<file path="src/rtl/core_pkg.sv">
// Shared fetch/decode constants: datapath width, reset vector, PC stride and the ID bubble.
// Parameter-only package; no logic, no latency.
package core_pkg;
    localparam int              XLEN     = 32;
    localparam logic [XLEN-1:0] RESET_PC = 32'h0000_0000;
    localparam logic [XLEN-1:0] NOP      = 32'h0000_0013;
    localparam int              PC_STEP  = 4;
endpackage

</file>
<file path="src/rtl/sync_fifo.sv">
// Generic synchronous FIFO with flush; head is read straight from storage, count is registered.
// Push/pop take effect at the clock edge; push while full is dropped unless a pop frees the slot.
module sync_fifo #(
    parameter int WIDTH = 64,
    parameter int DEPTH = 4,
    parameter int CW    = $clog2(DEPTH + 1)
) (
    input  logic             clk,
    input  logic             rst,
    input  logic             push,
    input  logic [WIDTH-1:0] push_dat,
    input  logic             pop,
    input  logic             flush,
    output logic [WIDTH-1:0] head_dat,
    output logic [CW-1:0]    count
);
    localparam int AW = $clog2(DEPTH);

    logic [WIDTH-1:0] mem_q [DEPTH];
    logic [WIDTH-1:0] mem_d [DEPTH];
    logic [AW-1:0]    wr_ptr_q, wr_ptr_d;
    logic [AW-1:0]    rd_ptr_q, rd_ptr_d;
    logic [CW-1:0]    count_q, count_d;
    logic             do_push, do_pop;

    always_comb begin
        do_pop   = pop && (count_q != '0);
        do_push  = push && ((count_q != CW'(DEPTH)) || do_pop);
        mem_d    = mem_q;
        wr_ptr_d = wr_ptr_q;
        rd_ptr_d = rd_ptr_q;
        count_d  = count_q;
        if (flush) begin
            wr_ptr_d = '0;
            rd_ptr_d = '0;
            count_d  = '0;
        end else begin
            if (do_push) begin
                mem_d[wr_ptr_q] = push_dat;
                wr_ptr_d        = wr_ptr_q + AW'(1);
            end
            if (do_pop) begin
                rd_ptr_d = rd_ptr_q + AW'(1);
            end
            count_d = count_q + CW'(do_push) - CW'(do_pop);
        end
    end

    always_ff @(posedge clk) begin
        if (rst) begin
            wr_ptr_q <= '0;
            rd_ptr_q <= '0;
            count_q  <= '0;
        end else begin
            wr_ptr_q <= wr_ptr_d;
            rd_ptr_q <= rd_ptr_d;
            count_q  <= count_d;
        end
    end

    // Storage needs no reset: entries are only visible once counted.
    always_ff @(posedge clk) begin
        mem_q <= mem_d;
    end

    assign head_dat = mem_q[rd_ptr_q];
    assign count    = count_q;
endmodule

</file>
<file path="src/rtl/fetch_prefetch_unit.sv">
// Instruction fetch with up to DEPTH requests in flight plus a prefetch FIFO toward ID; a word
// granted in cycle T and returned in T+k is offered in T+k+1; issue stalls when in-flight + buffered reaches DEPTH.
module fetch_prefetch_unit #(
    parameter int              XLEN     = core_pkg::XLEN,
    parameter int              DEPTH    = 4,
    parameter logic [XLEN-1:0] RESET_PC = core_pkg::RESET_PC
) (
    input  logic            clk,
    input  logic            rst,
    input  logic            redirect_valid,
    input  logic [XLEN-1:0] redirect_pc,
    output logic            cs_i_n,
    output logic [XLEN-1:0] i_addr,
    input  logic            i_gnt,
    input  logic            i_rvalid,
    input  logic [XLEN-1:0] i_data,
    output logic            instr_valid,
    input  logic            instr_ready,
    output logic [XLEN-1:0] instr,
    output logic [XLEN-1:0] pc,
    output logic [XLEN-1:0] pc_4
);
    import core_pkg::*;

    localparam int CW = $clog2(DEPTH + 1);

    logic [XLEN-1:0]   fetch_pc_q, fetch_pc_d;
    logic [XLEN-1:0]   resp_pc_q, resp_pc_d;
    logic [CW-1:0]     outstanding_q, outstanding_d;
    logic [CW-1:0]     discard_cnt_q, discard_cnt_d;
    logic [CW-1:0]     inflight_next;
    logic [CW-1:0]     fifo_count;
    logic [CW:0]       credit_used;
    logic [2*XLEN-1:0] head_dat;
    logic [XLEN-1:0]   redirect_tgt;
    logic              accept, rsp_vld, fifo_push, fifo_pop, fifo_flush;

    assign credit_used   = {1'b0, outstanding_q} + {1'b0, fifo_count};
    assign cs_i_n        = rst || (credit_used >= (CW + 1)'(DEPTH));
    assign i_addr        = fetch_pc_q;
    assign accept        = !cs_i_n && i_gnt;
    // A response with nothing in flight is a protocol violation and is ignored.
    assign rsp_vld       = i_rvalid && (outstanding_q != '0);
    assign inflight_next = outstanding_q + CW'(accept) - CW'(rsp_vld);
    assign redirect_tgt  = {redirect_pc[XLEN-1:2], 2'b00};
    assign instr_valid   = (fifo_count != '0);

    always_comb begin
        fetch_pc_d    = fetch_pc_q;
        resp_pc_d     = resp_pc_q;
        outstanding_d = inflight_next;
        discard_cnt_d = discard_cnt_q;
        fifo_push     = 1'b0;
        fifo_pop      = 1'b0;
        fifo_flush    = 1'b0;
        if (redirect_valid) begin
            // Everything still in flight after this edge belongs to the old path.
            fetch_pc_d    = redirect_tgt;
            resp_pc_d     = redirect_tgt;
            discard_cnt_d = inflight_next;
            fifo_flush    = 1'b1;
        end else begin
            if (accept) begin
                fetch_pc_d = fetch_pc_q + XLEN'(PC_STEP);
            end
            if (rsp_vld) begin
                if (discard_cnt_q != '0) begin
                    discard_cnt_d = discard_cnt_q - CW'(1);
                end else begin
                    fifo_push = 1'b1;
                    resp_pc_d = resp_pc_q + XLEN'(PC_STEP);
                end
            end
            fifo_pop = instr_valid && instr_ready;
        end
    end

    always_ff @(posedge clk) begin
        if (rst) begin
            fetch_pc_q    <= RESET_PC;
            resp_pc_q     <= RESET_PC;
            outstanding_q <= '0;
            discard_cnt_q <= '0;
        end else begin
            fetch_pc_q    <= fetch_pc_d;
            resp_pc_q     <= resp_pc_d;
            outstanding_q <= outstanding_d;
            discard_cnt_q <= discard_cnt_d;
        end
    end

    sync_fifo #(
        .WIDTH (2 * XLEN),
        .DEPTH (DEPTH),
        .CW    (CW)
    ) u_fifo (
        .clk      (clk),
        .rst      (rst),
        .push     (fifo_push),
        .push_dat ({i_data, resp_pc_q}),
        .pop      (fifo_pop),
        .flush    (fifo_flush),
        .head_dat (head_dat),
        .count    (fifo_count)
    );

    assign instr = instr_valid ? head_dat[2*XLEN-1:XLEN] : '0;
    assign pc    = instr_valid ? head_dat[XLEN-1:0] : '0;
    assign pc_4  = instr_valid ? head_dat[XLEN-1:0] + XLEN'(PC_STEP) : '0;

    rsp_without_request: assert property (@(posedge clk) disable iff (rst)
        !(i_rvalid && (outstanding_q == '0)));
endmodule

</file>
<file path="config.mk">
export PLATFORM = asap7
export DESIGN_NAME = fetch_prefetch_unit
export DESIGN_NICKNAME = d
export VERILOG_FILES = /design/src/rtl/core_pkg.sv /design/src/rtl/sync_fifo.sv /design/src/rtl/fetch_prefetch_unit.sv
export SDC_FILE = /design/constraint.sdc
export NUM_CORES = 1
export LEC_CHECK = 0
export ABC_AREA = 1
export BUFFER_PORTS_ARGS = -buffer_cell BUFx2_ASAP7_75t_R
export CAP_MARGIN = 30
export CORE_ASPECT_RATIO = 1.1
export CORE_MARGIN = 3
export CORE_UTILIZATION = 54
export CORNER = WC
export CTS_CLUSTER_DIAMETER = 5
export CTS_CLUSTER_SIZE = 24
export DETAILED_ROUTE_END_ITERATION = 8
export PLACE_DENSITY_LB_ADDON = 0.15
export SYNTH_ARGS = -nofsm -noshare
export SYNTH_HDL_FRONTEND = slang
export SYNTH_SLANG_ARGS = --single-unit
</file>
<file path="constraint.sdc">
# times in ps, capacitances in fF
create_clock -name clk -period 560 [get_ports clk]
set_input_delay 28 -clock clk [delete_from_list [all_inputs] [get_ports clk]]
set_output_delay 28 -clock clk [all_outputs]
set_load 2 [all_outputs]
</file>
# ---- After elaboration in Yosys (flattened, before gate mapping)
# Index checks and enable logic that the tools add are counted.
dict set report totals {
  word_cells 77
  out_inout_bits 130
  ff_bits 333
}
dict set report op_classes {
  mux 22
  n_eq_ne 2
  n_addsub 11
  bitwise 4
  reduce_logical 21
  order_cmp 4
}
# cell count
set op_table {}
lappend op_table {{bitwise mux 256 bit} 1}
lappend op_table {{2-to-1 mux 32 bit} 8}
lappend op_table {{2-to-1 mux 64 bit} 3}
lappend op_table {{binary-select mux 64 bit (select 2 bit)} 1}
lappend op_table {{demux 64 bit (select 2 bit)} 1}
lappend op_table {{adder 32 x 3 -> 32 bit (second input constant)} 3}
lappend op_table {{2-to-1 mux 3 bit} 3}
lappend op_table {{nonzero test 3 bit} 3}
lappend op_table {{AND reduction 2 bit} 4}
lappend op_table {{adder 3 x 1 -> 3 bit} 2}
lappend op_table {{greater-or-equal comparator 3 bit (second input constant)} 2}
lappend op_table {{logical AND 1 bit} 6}
lappend op_table {{NOT 2 -> 3 bit} 2}
lappend op_table {{nonzero test 2 bit} 3}
lappend op_table {{subtractor 3 x 1 -> 3 bit} 2}
lappend op_table {{2-to-1 mux 1 bit} 5}
lappend op_table {{adder 2 x 1 -> 2 bit (second input constant)} 2}
lappend op_table {{adder 3 x 3 -> 4 bit} 1}
lappend op_table {{greater-or-equal comparator 4 x 3 -> 1 bit (second input constant)} 1}
lappend op_table {{OR reduction 2 bit} 2}
lappend op_table {{less-than comparator 3 x 1 -> 1 bit (second input constant)} 1}
lappend op_table {{inequality test 3 bit (second input constant)} 1}
lappend op_table {{subtractor 3 x 1 -> 3 bit (second input constant)} 1}
lappend op_table {{logical OR 1 bit} 2}
lappend op_table {{other kinds (3)} 4}

# ---- Logic depth before layout (Yosys ltp)
# Gate-level depths: netlist of run 1.
dict set report depth {
  ltp_word 8
  depth_mapped 12
  ltp_nobuf 11
}

# ---- By module
# From an unflattened synthesis of run 1, not the netlist that was laid out.
dict set report unflattened {
  hier_cells 2272
  hier_area_um2 273.944
}
# mod cells_each seq_area_each_um2 n_inst area_each_um2
set modules_own_cells {}
lappend modules_own_cells {sync_fifo 1447 76.691 1 184.772}
lappend modules_own_cells {fetch_prefetch_unit 825 19.246 1 89.171}

# ---- Worst setup path after synthesis of run 1
# OpenSTA, ideal clock, no wires.
dict set report synth_timing {
  kind {reg-to-reg}
  start {register u_fifo.count_q[1], in the netlist u_fifo.count[1]}
  end {register discard_cnt_q[1]}
  path_buffers 2
  required_ps 551.5
  arrival_time_ps 610.9
  setup_time_ps 8.5
  path_stages_with_launch 12
  path_slack_ps -59.4
  path_cell_list {DFFHQNx1 -> AOI211x1 -> OR4x1 -> BUFx2 -> NOR2x1 -> XOR2x2 -> AND2x2 -> FAx1 -> NOR2x1 -> AO21x1 -> OA211x2 -> BUFx2}
}
dict set report synth_via {
  elab_chain_len 8
}
# item line_no
set synth_lines {}
lappend synth_lines {{from (decl)} sync_fifo.sv:23} ;# logic [CW-1:0] count_q, count_d;
lappend synth_lines {{from (signal assigned)} sync_fifo.sv:57} ;# count_q <= count_d;
lappend synth_lines {{adder 3 x 3 -> 4 bit} fetch_prefetch_unit.sv:38} ;# assign credit_used = {1'b0, outstanding_q} + {1'b0, fifo_count};
lappend synth_lines {{greater-or-equal comparator 4 x 3 -> 1 bit} fetch_prefetch_unit.sv:39} ;# assign cs_i_n = rst || (credit_used >= (CW + 1)'(DEPTH));
lappend synth_lines {{logical OR 1 bit} fetch_prefetch_unit.sv:39}
lappend synth_lines {{net cs_i_n} fetch_prefetch_unit.sv:12} ;# output logic cs_i_n,
lappend synth_lines {{logical NOT 1 bit} fetch_prefetch_unit.sv:41} ;# assign accept = !cs_i_n && i_gnt;
lappend synth_lines {{logical AND 1 bit} fetch_prefetch_unit.sv:41}
lappend synth_lines {{adder 3 x 1 -> 3 bit} fetch_prefetch_unit.sv:44} ;# assign inflight_next = outstanding_q + CW'(accept) - CW'(rsp_vld);
lappend synth_lines {{subtractor 3 x 1 -> 3 bit} fetch_prefetch_unit.sv:44}
lappend synth_lines {{2-to-1 mux 3 bit} fetch_prefetch_unit.sv:56} ;# if (redirect_valid) begin
lappend synth_lines {{to (signal assigned)} fetch_prefetch_unit.sv:88} ;# discard_cnt_q <= discard_cnt_d;
lappend synth_lines {{to (decl)} fetch_prefetch_unit.sv:30} ;# logic [CW-1:0] discard_cnt_q, discard_cnt_d;
# The timed path passes the listed nets, and every way through them passes these cells.
# A chain may end at the register's enable or synchronous reset.

# ---- Worst setup path in the final report of run 1
dict set report layout_timing {
  start {register u_fifo.rd_ptr_q[1]}
  end {output port pc_4[18]}
}
dict set report layout_via {
  elab_chain_len 6
}
# item line_no
set layout_lines {}
lappend layout_lines {{from (decl)} sync_fifo.sv:22} ;# logic [AW-1:0] rd_ptr_q, rd_ptr_d;
lappend layout_lines {{from (signal assigned)} sync_fifo.sv:56} ;# rd_ptr_q <= rd_ptr_d;
lappend layout_lines {{NOT 2 -> 3 bit (implied by the code)} sync_fifo.sv:66} ;# assign head_dat = mem_q[rd_ptr_q];
lappend layout_lines {{binary-select mux 64 bit (select 2 bit)} sync_fifo.sv:66}
lappend layout_lines {{2-to-1 mux 64 bit (implied by the code) (2 in series)} sync_fifo.sv:66}
lappend layout_lines {{adder 32 x 3 -> 32 bit} fetch_prefetch_unit.sv:109} ;# assign pc_4 = instr_valid ? head_dat[XLEN-1:0] + XLEN'(PC_STEP) : '0;
lappend layout_lines {{2-to-1 mux 32 bit} fetch_prefetch_unit.sv:109}
lappend layout_lines {{to (decl)} fetch_prefetch_unit.sv:21} ;# output logic [XLEN-1:0] pc_4
# No other way between the ends. The select of a mux whose other input is x is not followed.

==> out/results.txt, run 1 <==
The switching power share of the total is 0.298. The total number of vias is 19.4k, and the routed length per placed instance is 2.20 um. At the worst endpoint, the required time is 532 ps. The first global-routing pass estimated 9.34 mm of wire. The final reports fail on setup timing. The worst register-to-register path ends at i_addr[19]. Among cell families on the critical path, the largest total delay comes from buffers and inverters.

The flow ran to the end, but the final reports show violations. For the total of endpoints with negative setup slack in the final report, the log shows 51. For this design the static power due to leakage is 4.67 uW.

The initial standard-cell utilization of the core was 0.552. After detailed routing, the number of remaining DRC violations is 0. The run gives 0.703 as the post-layout utilization of the core. The sequential cell area fraction in the yosys report came out at 0.374. The most used flip-flop cell after synthesis is DFFHQNx1. The share of total power in combinational logic was 0.287; the area of the die was 757 um2. The share of synthesized flip-flops with an asynchronous set or reset works out to 0.

At the end of the flow, the number of nets in the layout was 2,618. In the layout the commonest cells are 475 x BUFx2, 453 x AO21x1, 363 x NOR2x1. The clock passes through at most 3 buffers. After detailed routing, the total wire length is 6.03 mm. The critical path goes through BUFx6f -> BUFx12f -> BUFx12f -> OAI21x1 -> OAI22x1 -> INVx1 -> AND3x2 -> INVx2 -> NOR3x2 -> BUFx3 -> AND3x1 -> AO21x1 -> BUFx3.

Nature of the critical path startpoint: a flip-flop. The height of the die works out to 28.6 um. The number of buffer and inverter instances along the worst setup path works out to 7.

The final worst-path cycle share was 1.30. The top fanout value on the critical path was 14; the global router's overall resource usage was 0.0921. By startpoint and endpoint, the worst setup path is classified as reg2out.

The achievable clock frequency came out at 1380 MHz. TritonCTS built the clock tree. The total count of max-transition violations in the final report was 0; the worst hold path cell count was 6.

The netlist area before placement is 250 um2, and the final period demand of the worst path is 727 ps. The count of buffers from port buffering was 191; the power share of the clock group was 0.332. The run gives 5.93 ps as the final-layout worst hold slack.

The H-tree was split into 2 levels. The worst hold path begins at instr_ready. For this design, the slowest cell found on the critical path is DFFHQNx3.

The design area was 319 um2. For flop-to-flop paths, the worst setup slack is 12 ps. Number of inserted diodes: 0. For the count of max-cap constraint violations, the log shows 0. Leaving out fill and tap cells, the most frequent cell in the layout is BUFx2. The core region is 453 um2. The worst slew margin relative to its limit is 0.392, and the die width is 26.5 um. Using the TritonRoute via totals, the vias-per-cell ratio works out to 7.07. In this run the worst hold path is classified as in2reg. For this design the total switching power over the nets is 613 uW. In this run the cell area measured after placement is 270 um2. Synthesis handed over a netlist of 1,988 instances. The synthesized netlist contains 42 unique library cells.

Buffers inserted during clock tree synthesis total 39. Once detailed placement completed, the half-perimeter wirelength came to 4.18 mm. Power comes to 2060 uW. Clock tree synthesis selected as its root buffer the cell BUFx8.

The first detailed-routing pass took 6 iterations. The synthesized design contains 321 register bits. The clock transition at the registers of the reported paths is 19 ps. The worst-case reg-to-reg path depth works out to 11. Entering global routing, the biggest net connects 55 pins. The via count of the first global-routing pass was 18.1k; the weighted congestion at the end of routability-driven global placement was 0.589.

The worst setup path is captured at an output port. The least setup slack across all paths after layout is -167 ps, and the number of placement rows is 82. Internal power comes to 1440 uW.

Setup repair after global routing could not meet its margin everywhere. In this run the critical register-to-register path is launched from u_fifo.count[1]. After global routing the overflow that remains totals 0. The count of nets left with antenna violations once routing finished came out at 0.

Actual transition at the worst max-transition pin: 194 ps. The worst hold path terminates at u_fifo.wr_ptr_q[0]. Maximum clock skew at final layout: 14.5 ps. On the worst path, the slowest cell contributes a delay of 115 ps.

The layout overhead on the synthesized area is 27.4%, and the boundary pin count is 200. For the worst setup path, the data arrival time is 699 ps. The violation count after the first detailed-route iteration was 353; the share of final-layout standard cells stronger than drive strength 1 was 0.355. The clock latency at the later pin of the worst-skew pair was 137 ps. The sequential cell fraction of total power came out at 0.381. The number of warnings issued by yosys is 1, and the clock sink count is 321. For the pre-CTS worst setup slack, the log shows -47.1 ps. Dividing the synthesized area by the synthesized cell count gives 0.126 um2. The tools report the number of hold-slack violations in the final timing report as 0.

The power per unit of standard cell area came out at 6450 mW/mm2. IR analysis of the VDD net gives a maximum drop of 4930 uV.
[per-stage QoR]
step	cells	TNS (ps)
global placement	2376	-382
CTS	2720	-4861
detailed placement	2376	-560
floorplan	1993	-27.1
finish	2739	-4619
global route	2739	-6054
[power groups by stage]
stage          registers [uW]  logic (uW)  clock network, uW
2_1_floorplan             790         425                  0
4_1_cts                   782         571                688
6_report                  783         589                683
3_3_place_gp              796         514                  0
3_5_place_dp              797         520                  0
5_1_grt                   787         620                711
[cell usage after synthesis (14+ instances only)]
cell type / count / area share
OR3x1: 15 / 0.0052
BUFx3: 26 / 0.0091
INVx1: 121 / 0.021
AND3x1: 65 / 0.023
OAI22x1: 15 / 0.0087
OAI21x1: 81 / 0.038
OA21x2: 49 / 0.020
NOR2x1: 373 / 0.13
AOI21x1: 110 / 0.051
AND2x2: 48 / 0.017
BUFx2: 76 / 0.022
AO21x1: 453 / 0.16
BUFx6f: 19 / 0.011
AO21x2: 18 / 0.0073
BUFx4f: 14 / 0.0065
DFFHQNx1: 321 / 0.37
NAND2x1: 69 / 0.024
NAND3x1: 20 / 0.013
[routing by layer]
layer / wire length, um / vias up / track usage
M1: - / 7782 / -
M2: 2310 / 10400 / 0.211
M3: 2840 / 1025 / 0.181
M4: 695 / 165 / 0.0356
M5: 174 / 0 / 0.0189
M6: 0 / 0 / 0
M7: 0 / - / 0
[worst register-to-register path, delay by kind of cell, from the launching register on]
kind | cells | stage delay (ps)
buffers and inverters | 5 | 231
flip-flops | 1 | 81
AO/OA/AOI/OAI | 3 | 78
AND/OR/NAND/NOR | 3 | 145
[area by class of cell]
cell class,instances,area (um2)
Multi-Input combinational cell,1403,139
Fill cell,2263,135
Sequential cell,321,93.7
Timing Repair Buffer,650,57.5
Clock buffer,47,13.1
Inverter,123,5.70
Clock inverter,23,4.83
Tap cell,164,4.78
Tie cell,6,0.262
Timing Repair inverter,2,0.233
[worst max-delay path by stage]
stage / from / slack (ps) / to / depth (start not counted)
2_1_floorplan: outstanding_q[1] / -27 / discard_cnt_q[1] / 11
3_3_place_gp: u_fifo.rd_ptr_q[1] / -38 / pc_4[26] / 12
3_5_place_dp: u_fifo.rd_ptr_q[1] / -47 / pc_4[26] / 12
4_1_cts: u_fifo.rd_ptr_q[1] / -168 / pc_4[26] / 14
5_1_grt: u_fifo.rd_ptr_q[1] / -197 / pc_4[18] / 13
6_report: u_fifo.rd_ptr_q[1] / -167 / pc_4[18] / 13
[timing repair]
item / CTS / global route
gates resized for setup: 163 / 110
gates cloned: 6 / 4
endpoints found under the hold margin: 195 / 1
hold buffers: 232 / 1
setup buffers: 38 / 17
pin swaps: 20 / 17
setup endpoints to repair: 78 / 118
[sequential cells by signal (all words and copies together), names as in the netlist]
signal,flops
u_fifo.mem_q,248
i_addr,30
resp_pc_q,30
discard_cnt_q,3
outstanding_q,3
u_fifo.count,3
u_fifo.rd_ptr_q,2
u_fifo.wr_ptr_q,2
[cell families (layout without fill, tap and decap cells)]
| logic type | count (synthesis) | count (layout) | share of synthesized area |
|---|---|---|---|
| compound gates | 761 | 761 | 0.304 |
| xor+xnor | 11 | 11 | 0.00706 |
| fa+ha+maj | 3 | 3 | 0.00216 |
| buf+inv | 265 | 845 | 0.0781 |
| flops | 321 | 321 | 0.374 |
| other cells | 1 | 6 | 0.000175 |
| simple gates | 626 | 628 | 0.234 |
No activity file was read; power rests on OpenSTA's default activity.
==> run 2, diff against run 1 <==
Settings changed: CORE_UTILIZATION 54 to 25.
==> out/results.txt, run 2 (synthesis results as in run 1) <==
The tools report the beginning of the critical path as u_fifo.rd_ptr_q[1]. The die width is 36.2 um (+36%). The logs give 200 (unchanged) for the boundary pin count and 0.551 (-6.5%) for the weighted congestion at the end of routability-driven global placement. The total global routing overflow is 0 (unchanged), and the maximum clock path buffer count is 3 (unchanged).

The count of buffers from port buffering was 191 (unchanged). The logs give 0 (unchanged) for the total count of max-transition violations in the final report and 121 (+48%) for the number of placement rows. The total number of vias came out at 19.7k (+1.5%). The length of the first detailed-routing pass in iterations was 4 (-2); the routed length per placed instance was 2.44 um (+11%). The pin count of the biggest net entering global routing came out at 57 (+3.6%). The run gives -173 ps (-6.00 ps) as the least setup slack across all paths after layout. The run finished, with violations left. The actual transition at the worst max-transition pin was 238 ps (+44.0 ps). The number of flip-flops under the largest register name came out at 248 (unchanged). The top fanout value on the critical path came out at 5 (-9).

Via count of the first global-routing pass: 18.2k (+0.82%). The total CTS buffers was 71 (+82%); the required time at the worst-slack endpoint was 532 ps (about the same). The logs give 0.344 (-0.359) for the post-layout utilization of the core and 0.0590 (-0.0331) for the global router's overall resource usage. The most frequent standard cell in the layout excluding fill and tap cells was BUFx2.

The clock transition at the registers of the reported paths is 14 ps (-5 ps). Launching point of the worst reg2reg path: u_fifo.count[0]. The power per unit of standard cell area works out to 7690 mW/mm2 (+19%). The standby leakage power came out at 5.04 uW (+8.0%).

The initial standard-cell utilization of the core is 0.254 (-0.297). The number of buffer and inverter instances along the worst setup path was 6 (-1). The checks that failed: setup timing. The violation count after the first detailed-route iteration came out at 301 (-15%). Setup repair after global routing could not meet its margin everywhere. The number of inserted diodes came out at 0 (unchanged).

Worst voltage drop across the vdd grid: 2690 uV (-45%). The worst hold path begins at redirect_pc[10]. The number of vias per cell was 6.65 (-5.9%); the post-route DRC violation count was 0 (unchanged). The worst setup path is of the reg2out kind. The path class of the tightest hold or removal check is in2reg. The tools report the clock sink count as 321 (unchanged). For the pre-CTS worst setup slack, the log shows -47.2 ps (-0.0702 ps). Critical path's slowest cell: DFFHQNx3. The share of final-layout standard cells stronger than drive strength 1 is 0.375 (+0.0206), and the number of nets still failing antenna checks after routing is 0 (unchanged). Clock root buffer: BUFx8. Height of the die: 39.2 um (+37%). The most numerous cell type found on the critical path is BUFx2.

The tools report the final net count as 2,667 (+1.9%). The signal on the critical path passes through BUFx3 -> INVx5 -> BUFx2 -> NOR2x1 -> OAI22x1 -> INVx1 -> NAND2x2 -> NOR3x2 -> NAND3x2 -> NOR2x2 -> BUFx6f -> NAND3x1 -> OAI21x1 -> BUFx2. The library cells used most frequently in the layout, excluding fill and tap cells, are 476 x BUFx2, 453 x AO21x1, 361 x NOR2x1. The final period demand of the worst path is 733 ps (+6.00 ps), and the clock latency at the later pin of the worst-skew pair is 139 ps (+2 ps). The total of endpoints with negative setup slack in the final report was 76 (+49%). The largest stage delay on the critical path is 114 ps (about the same). The final worst-path cycle share was 1.31 (+0.0107).

The tools report the achievable clock frequency as 1360 MHz (-0.82%). The logs give 14.5 ps (+0.0257 ps) for the maximum clock skew at final layout and 3 (+1) for the H-tree level count. The overall power of the completed layout is 2600 uW (+26%), and the detailed placement HPWL is 5.13 mm (+23%). The wire length of the first global-routing pass was 10.6 mm (+13%); the area of the core region was 983 um2 (+120%). TritonCTS built the clock tree. Worst slew margin relative to its limit: 0.255 (-0.137). Gate family responsible for the most delay along the worst path: buffers and inverters.

The register bank with the most flops was u_fifo.mem_q. The logs give 0 (unchanged) for the number of hold-slack violations in the final timing report and 7.22 mm (+20%) for the total wire length after detailed routing. The worst setup path is launched from a flip-flop. The area of the die was 0.00142 mm2 (+87%). Endpoint class of the critical path: an output port. The run gives 0 (unchanged) as the count of max-cap constraint violations. The area growth from synthesis to layout is 35.2%.

The arrival time at the worst endpoint is 705 ps (+6 ps).
[run 2: per-layer routing]
metal  GRT usage  wire [um]  up-vias  share of wire
M1             -          -     7908              -
M2         0.149       3360    10800           0.46
M3         0.102       2990      791           0.41
M4        0.0251        651      152          0.090
M5        0.0137        216        0          0.030
M6             0          0        0              0
M7             0          0        -              0
[run 2: cell type report]
class / instances / area [um2]
flip-flops and latches: 321 / 93.7
clock buffers: 105 / 29.3
tie cells: 6 / 0.262
repair inverters: 2 / 0.190
repair buffers: 668 / 58.8
fillers: 4628 / 645
well taps: 303 / 8.84
clock inverters: 25 / 2.35
inverters: 123 / 5.66
multi-input cells: 1402 / 139
[run 2: repair_timing]
item	CTS	global route
setup endpoints to repair	90	162
pin swaps	13	23
gates cloned	3	6
gates resized for setup	160	90
hold endpoints to repair	193	2
hold buffers	222	1
setup buffers	28	36
[run 2: path summary, 6_finish.rpt]
path                             end  slack (ps)  depth (start not counted)
hold reg to reg   u_fifo.wr_ptr_q[1]          98                          1
setup / recovery            pc_4[27]        -173                         14
setup reg to reg    discard_cnt_q[1]          13                         10
hold / removal            i_addr[10]           9                          6
[run 2: report_power, final]
part           internal, uW  leakage [uW]  switching [uW]
logic                   314          3.36             275
clock network           881         0.672             337
registers               713          1.01            72.2
total                  1910          5.04             685
[run 2: worst reg2reg max path, stage by stage (launching register included)]
cell and delay, ps:
DFFHQNx1 97, BUFx2 44, AOI211x1 14, OR4x1 79
NOR2x2 28, XOR2x2 50, AND2x4 33, FAx1 77
NOR2x1 28, AO21x1 40, OA211x2 48
[run 2: metrics by stage]
step / cell area [um2] / cells / TNS, ps / hold slack (ps)
final: 338 / 2955 / -5814 / 8.64
after global routing: 338 / 2955 / -8145 / 1.14
after CTS: 332 / 2912 / -6017 / 0.168
after detailed placement: 276 / 2529 / -728 / 72.1
after global placement: 276 / 2529 / -614 / 72.2
after floorplan: 250 / 1993 / -27.1 / 38.3
==> run 3, diff against run 2 <==
Settings changed: CTS_BUF_LIST set to BUFx8_ASAP7_75t_R.
Clock period 560 ps to 670 ps, I/O delays scaled along.
==> out/results.txt, run 3 (synthesis results as in run 1) <==
The boundary pin count was 200 (unchanged); the number of nets still failing antenna checks after routing was 0 (unchanged). The run gives 4 (unchanged) as the length of the first detailed-routing pass in iterations. The post-route DRC violation count was 0 (unchanged). The area of the core region is 983 um2 (unchanged), and the final net count is 2,526 (-5.3%). The number of vias per cell was 6.75 (+1.5%). The run finished, with violations left. The tools report the worst slew margin relative to its limit as 0.247 (-0.00826). For the area of the die, the log shows 0.00142 mm2 (unchanged). The critical path goes through BUFx6f -> BUFx12f -> OAI21x1 -> NOR2x1 -> NOR2x1 -> NAND2x1 -> NOR2x1 -> NAND3x2 -> NOR3x2 -> BUFx6f -> AO21x1 -> AND3x2 -> BUFx3.

Most frequent standard cell in the layout excluding fill and tap cells: AO21x1. The tools report the required time at the worst-slack endpoint as 637 ps (+104 ps). Total wire length after detailed routing: 6.95 mm (-3.7%). Grouping stages by cell kind, the critical path spends the most delay in simple AND/OR/NAND/NOR gates. The clock latency at the later pin of the worst-skew pair was 127 ps (-11 ps). The endpoint class of the critical path was an output port. The maximum clock skew at final layout is 8.28 ps (-6.25 ps).

Among the stages of the critical path, the cell type that occurs most often is NOR2x1. The top fanout value on the critical path works out to 12 (+7). The share of final-layout standard cells stronger than drive strength 1 was 0.333 (-0.0420). The run gives -798 ps (+5016 ps) as the total negative slack. The power per unit of standard cell area works out to 5330 mW/mm2 (-31%). The tools report the wire length of the first global-routing pass as 10.3 mm (-2.6%).

Violation count after the first detailed-route iteration: 236 (-22%). The least setup slack across all paths after layout was -48.2 ps (+125 ps). The run gives 4.82 mm (-6.2%) as the detailed placement HPWL. STA classifies the critical path startpoint as a flip-flop. TritonCTS built the clock tree. Sequential standard cell area: 93.7 um2 (about the same). The logs give 0 (unchanged) for the total global routing overflow and 0 (unchanged) for the total count of max-transition violations in the final report. Setup repair after global routing could not meet its margin everywhere.

The pin count of the biggest net entering global routing is 57 (unchanged), and the clock sink count is 321 (unchanged). The die width was 36.2 um (unchanged). The run gives 0 (unchanged) as the count of max-cap constraint violations. Subtracting the final worst setup slack from the clock period gives 718 ps. Path type of the worst min-delay path: in2reg.

The number of buffer and inverter instances along the worst setup path was 4 (-2). The area growth from synthesis to layout is 23.1%. The multi-input combinational cell area came out at 138 um2 (-0.75%). The overall power of the completed layout was 1640 uW (-37%); the actual transition at the worst max-transition pin was 241 ps (+2.64 ps).

The final worst-path cycle share is 1.07, and the clock transition at the registers of the reported paths is 21 ps (+7 ps). The number of flip-flops under the largest register name was 248 (unchanged); the number of placement rows was 121 (unchanged). The tools report the total CTS buffers as 67 (-5.6%). Type of the worst setup path: reg2out. The largest stage delay on the critical path is 116 ps (about the same), and the arrival time at the worst endpoint is 685 ps (-20 ps). Timing would allow up to 1390 MHz. The H-tree level count is 3 (unchanged).

The global router's overall resource usage was 0.0575 (-0.00144). The tools report the worst voltage drop across the vdd grid as 1410 uV (-48%). The routed length per placed instance was 2.48 um (+1.3%); the count of buffers from port buffering was 191 (unchanged). In the layout the commonest cells are 453 x AO21x1, 437 x BUFx2, 369 x NOR2x1. The height of the die was 39.2 um (unchanged).

For the layout filler cell count, the log shows 4,698 (+1.5%). The tree is rooted in a BUFx8. The via count of the first global-routing pass was 17.6k (-3.3%).

The number of inserted diodes is 0 (unchanged). The tools report the total of endpoints with negative setup slack in the final report as 22 (-71%). The register bank with the most flops is u_fifo.mem_q.

The checks that failed: setup timing. For the maximum clock path buffer count, the log shows 3 (unchanged). The total number of vias is 19.0k (-3.5%). The number of hold-slack violations in the final timing report is 0 (unchanged). The logs give 0.254 (unchanged) for the initial standard-cell utilization of the core and 0.544 (-1.2%) for the weighted congestion at the end of routability-driven global placement. The slowest stage of the critical path is the DFFHQNx3 cell. The standby leakage power was 4.19 uW (-17%).
-- run 3: report_power, final --
part	leakage (uW)	switching [uW]	internal (uW)	total, uW
Clock	0.304	211	329	540
Combinational	2.88	215	229	447
Sequential	1.01	59.5	592	653
Total	4.19	486	1150	1640
-- run 3: repair_timing --
item                       in CTS  in global routing
hold endpoints to repair      194                  0
setup endpoints to repair      48                 49
setup buffers                  26                 22
cloned                          4                  3
pin swaps                      22                 31
gates resized for setup        59                 44
hold buffers                  215                  0
-- run 3: layout make-up --
type                    instances  area share
inverters                     123      0.0185
well taps                     303      0.0287
tie cells                       6    0.000853
clock inverters                42      0.0105
clock buffers                  79      0.0449
repair inverters                3    0.000900
flip-flops and latches        321       0.304
multi-input cells            1402       0.448
repair buffers                530       0.143
-- run 3: metrics by stage --
| step | instance area [um2] | util | setup WS, ps | instances | hold slack (ps) |
|---|---|---|---|---|---|
| floorplan | 250 | - | 50.6 | 1993 | 43.8 |
| detailed placement | 266 | 0.271 | 25.7 | 2418 | 78.6 |
| CTS | 304 | 0.310 | -70.2 | 2784 | 0.533 |
| global placement | 266 | 0.271 | 32.6 | 2418 | 77.8 |
| global route | 308 | 0.313 | -90.7 | 2809 | 1.05 |
| finish | 308 | 0.313 | -48.2 | 2809 | 11.7 |
-- run 3: worst register-to-register path, delay by kind of cell, from the launching register on --
kind | cells | stage delay [ps]
flops | 1 | 119
buf+inv | 2 | 110
compound gates | 2 | 70
simple gates | 6 | 306
-- run 3: layer usage --
metal / wire length (um) / track usage / vias to the layer above
M2: 3240 / 0.147 / 10400
M1: - / - / 7621
M6: 0 / 0 / 0
M3: 2830 / 0.0969 / 816
M4: 661 / 0.0246 / 152
M5: 224 / 0.0146 / 0
M7: 0 / 0 / -
-- run 3: final timing paths --
path                      startpoint               end  slack, ps  depth (start not counted)
setup / recovery  u_fifo.rd_ptr_q[1]          pc_4[22]        -48                         13
hold / removal       redirect_pc[14]     resp_pc_q[14]         12                          4
setup reg to reg     u_fifo.count[1]  u_fifo.mem_q[37]         61                         10
hold reg to reg         resp_pc_q[8]      resp_pc_q[8]         97                          1
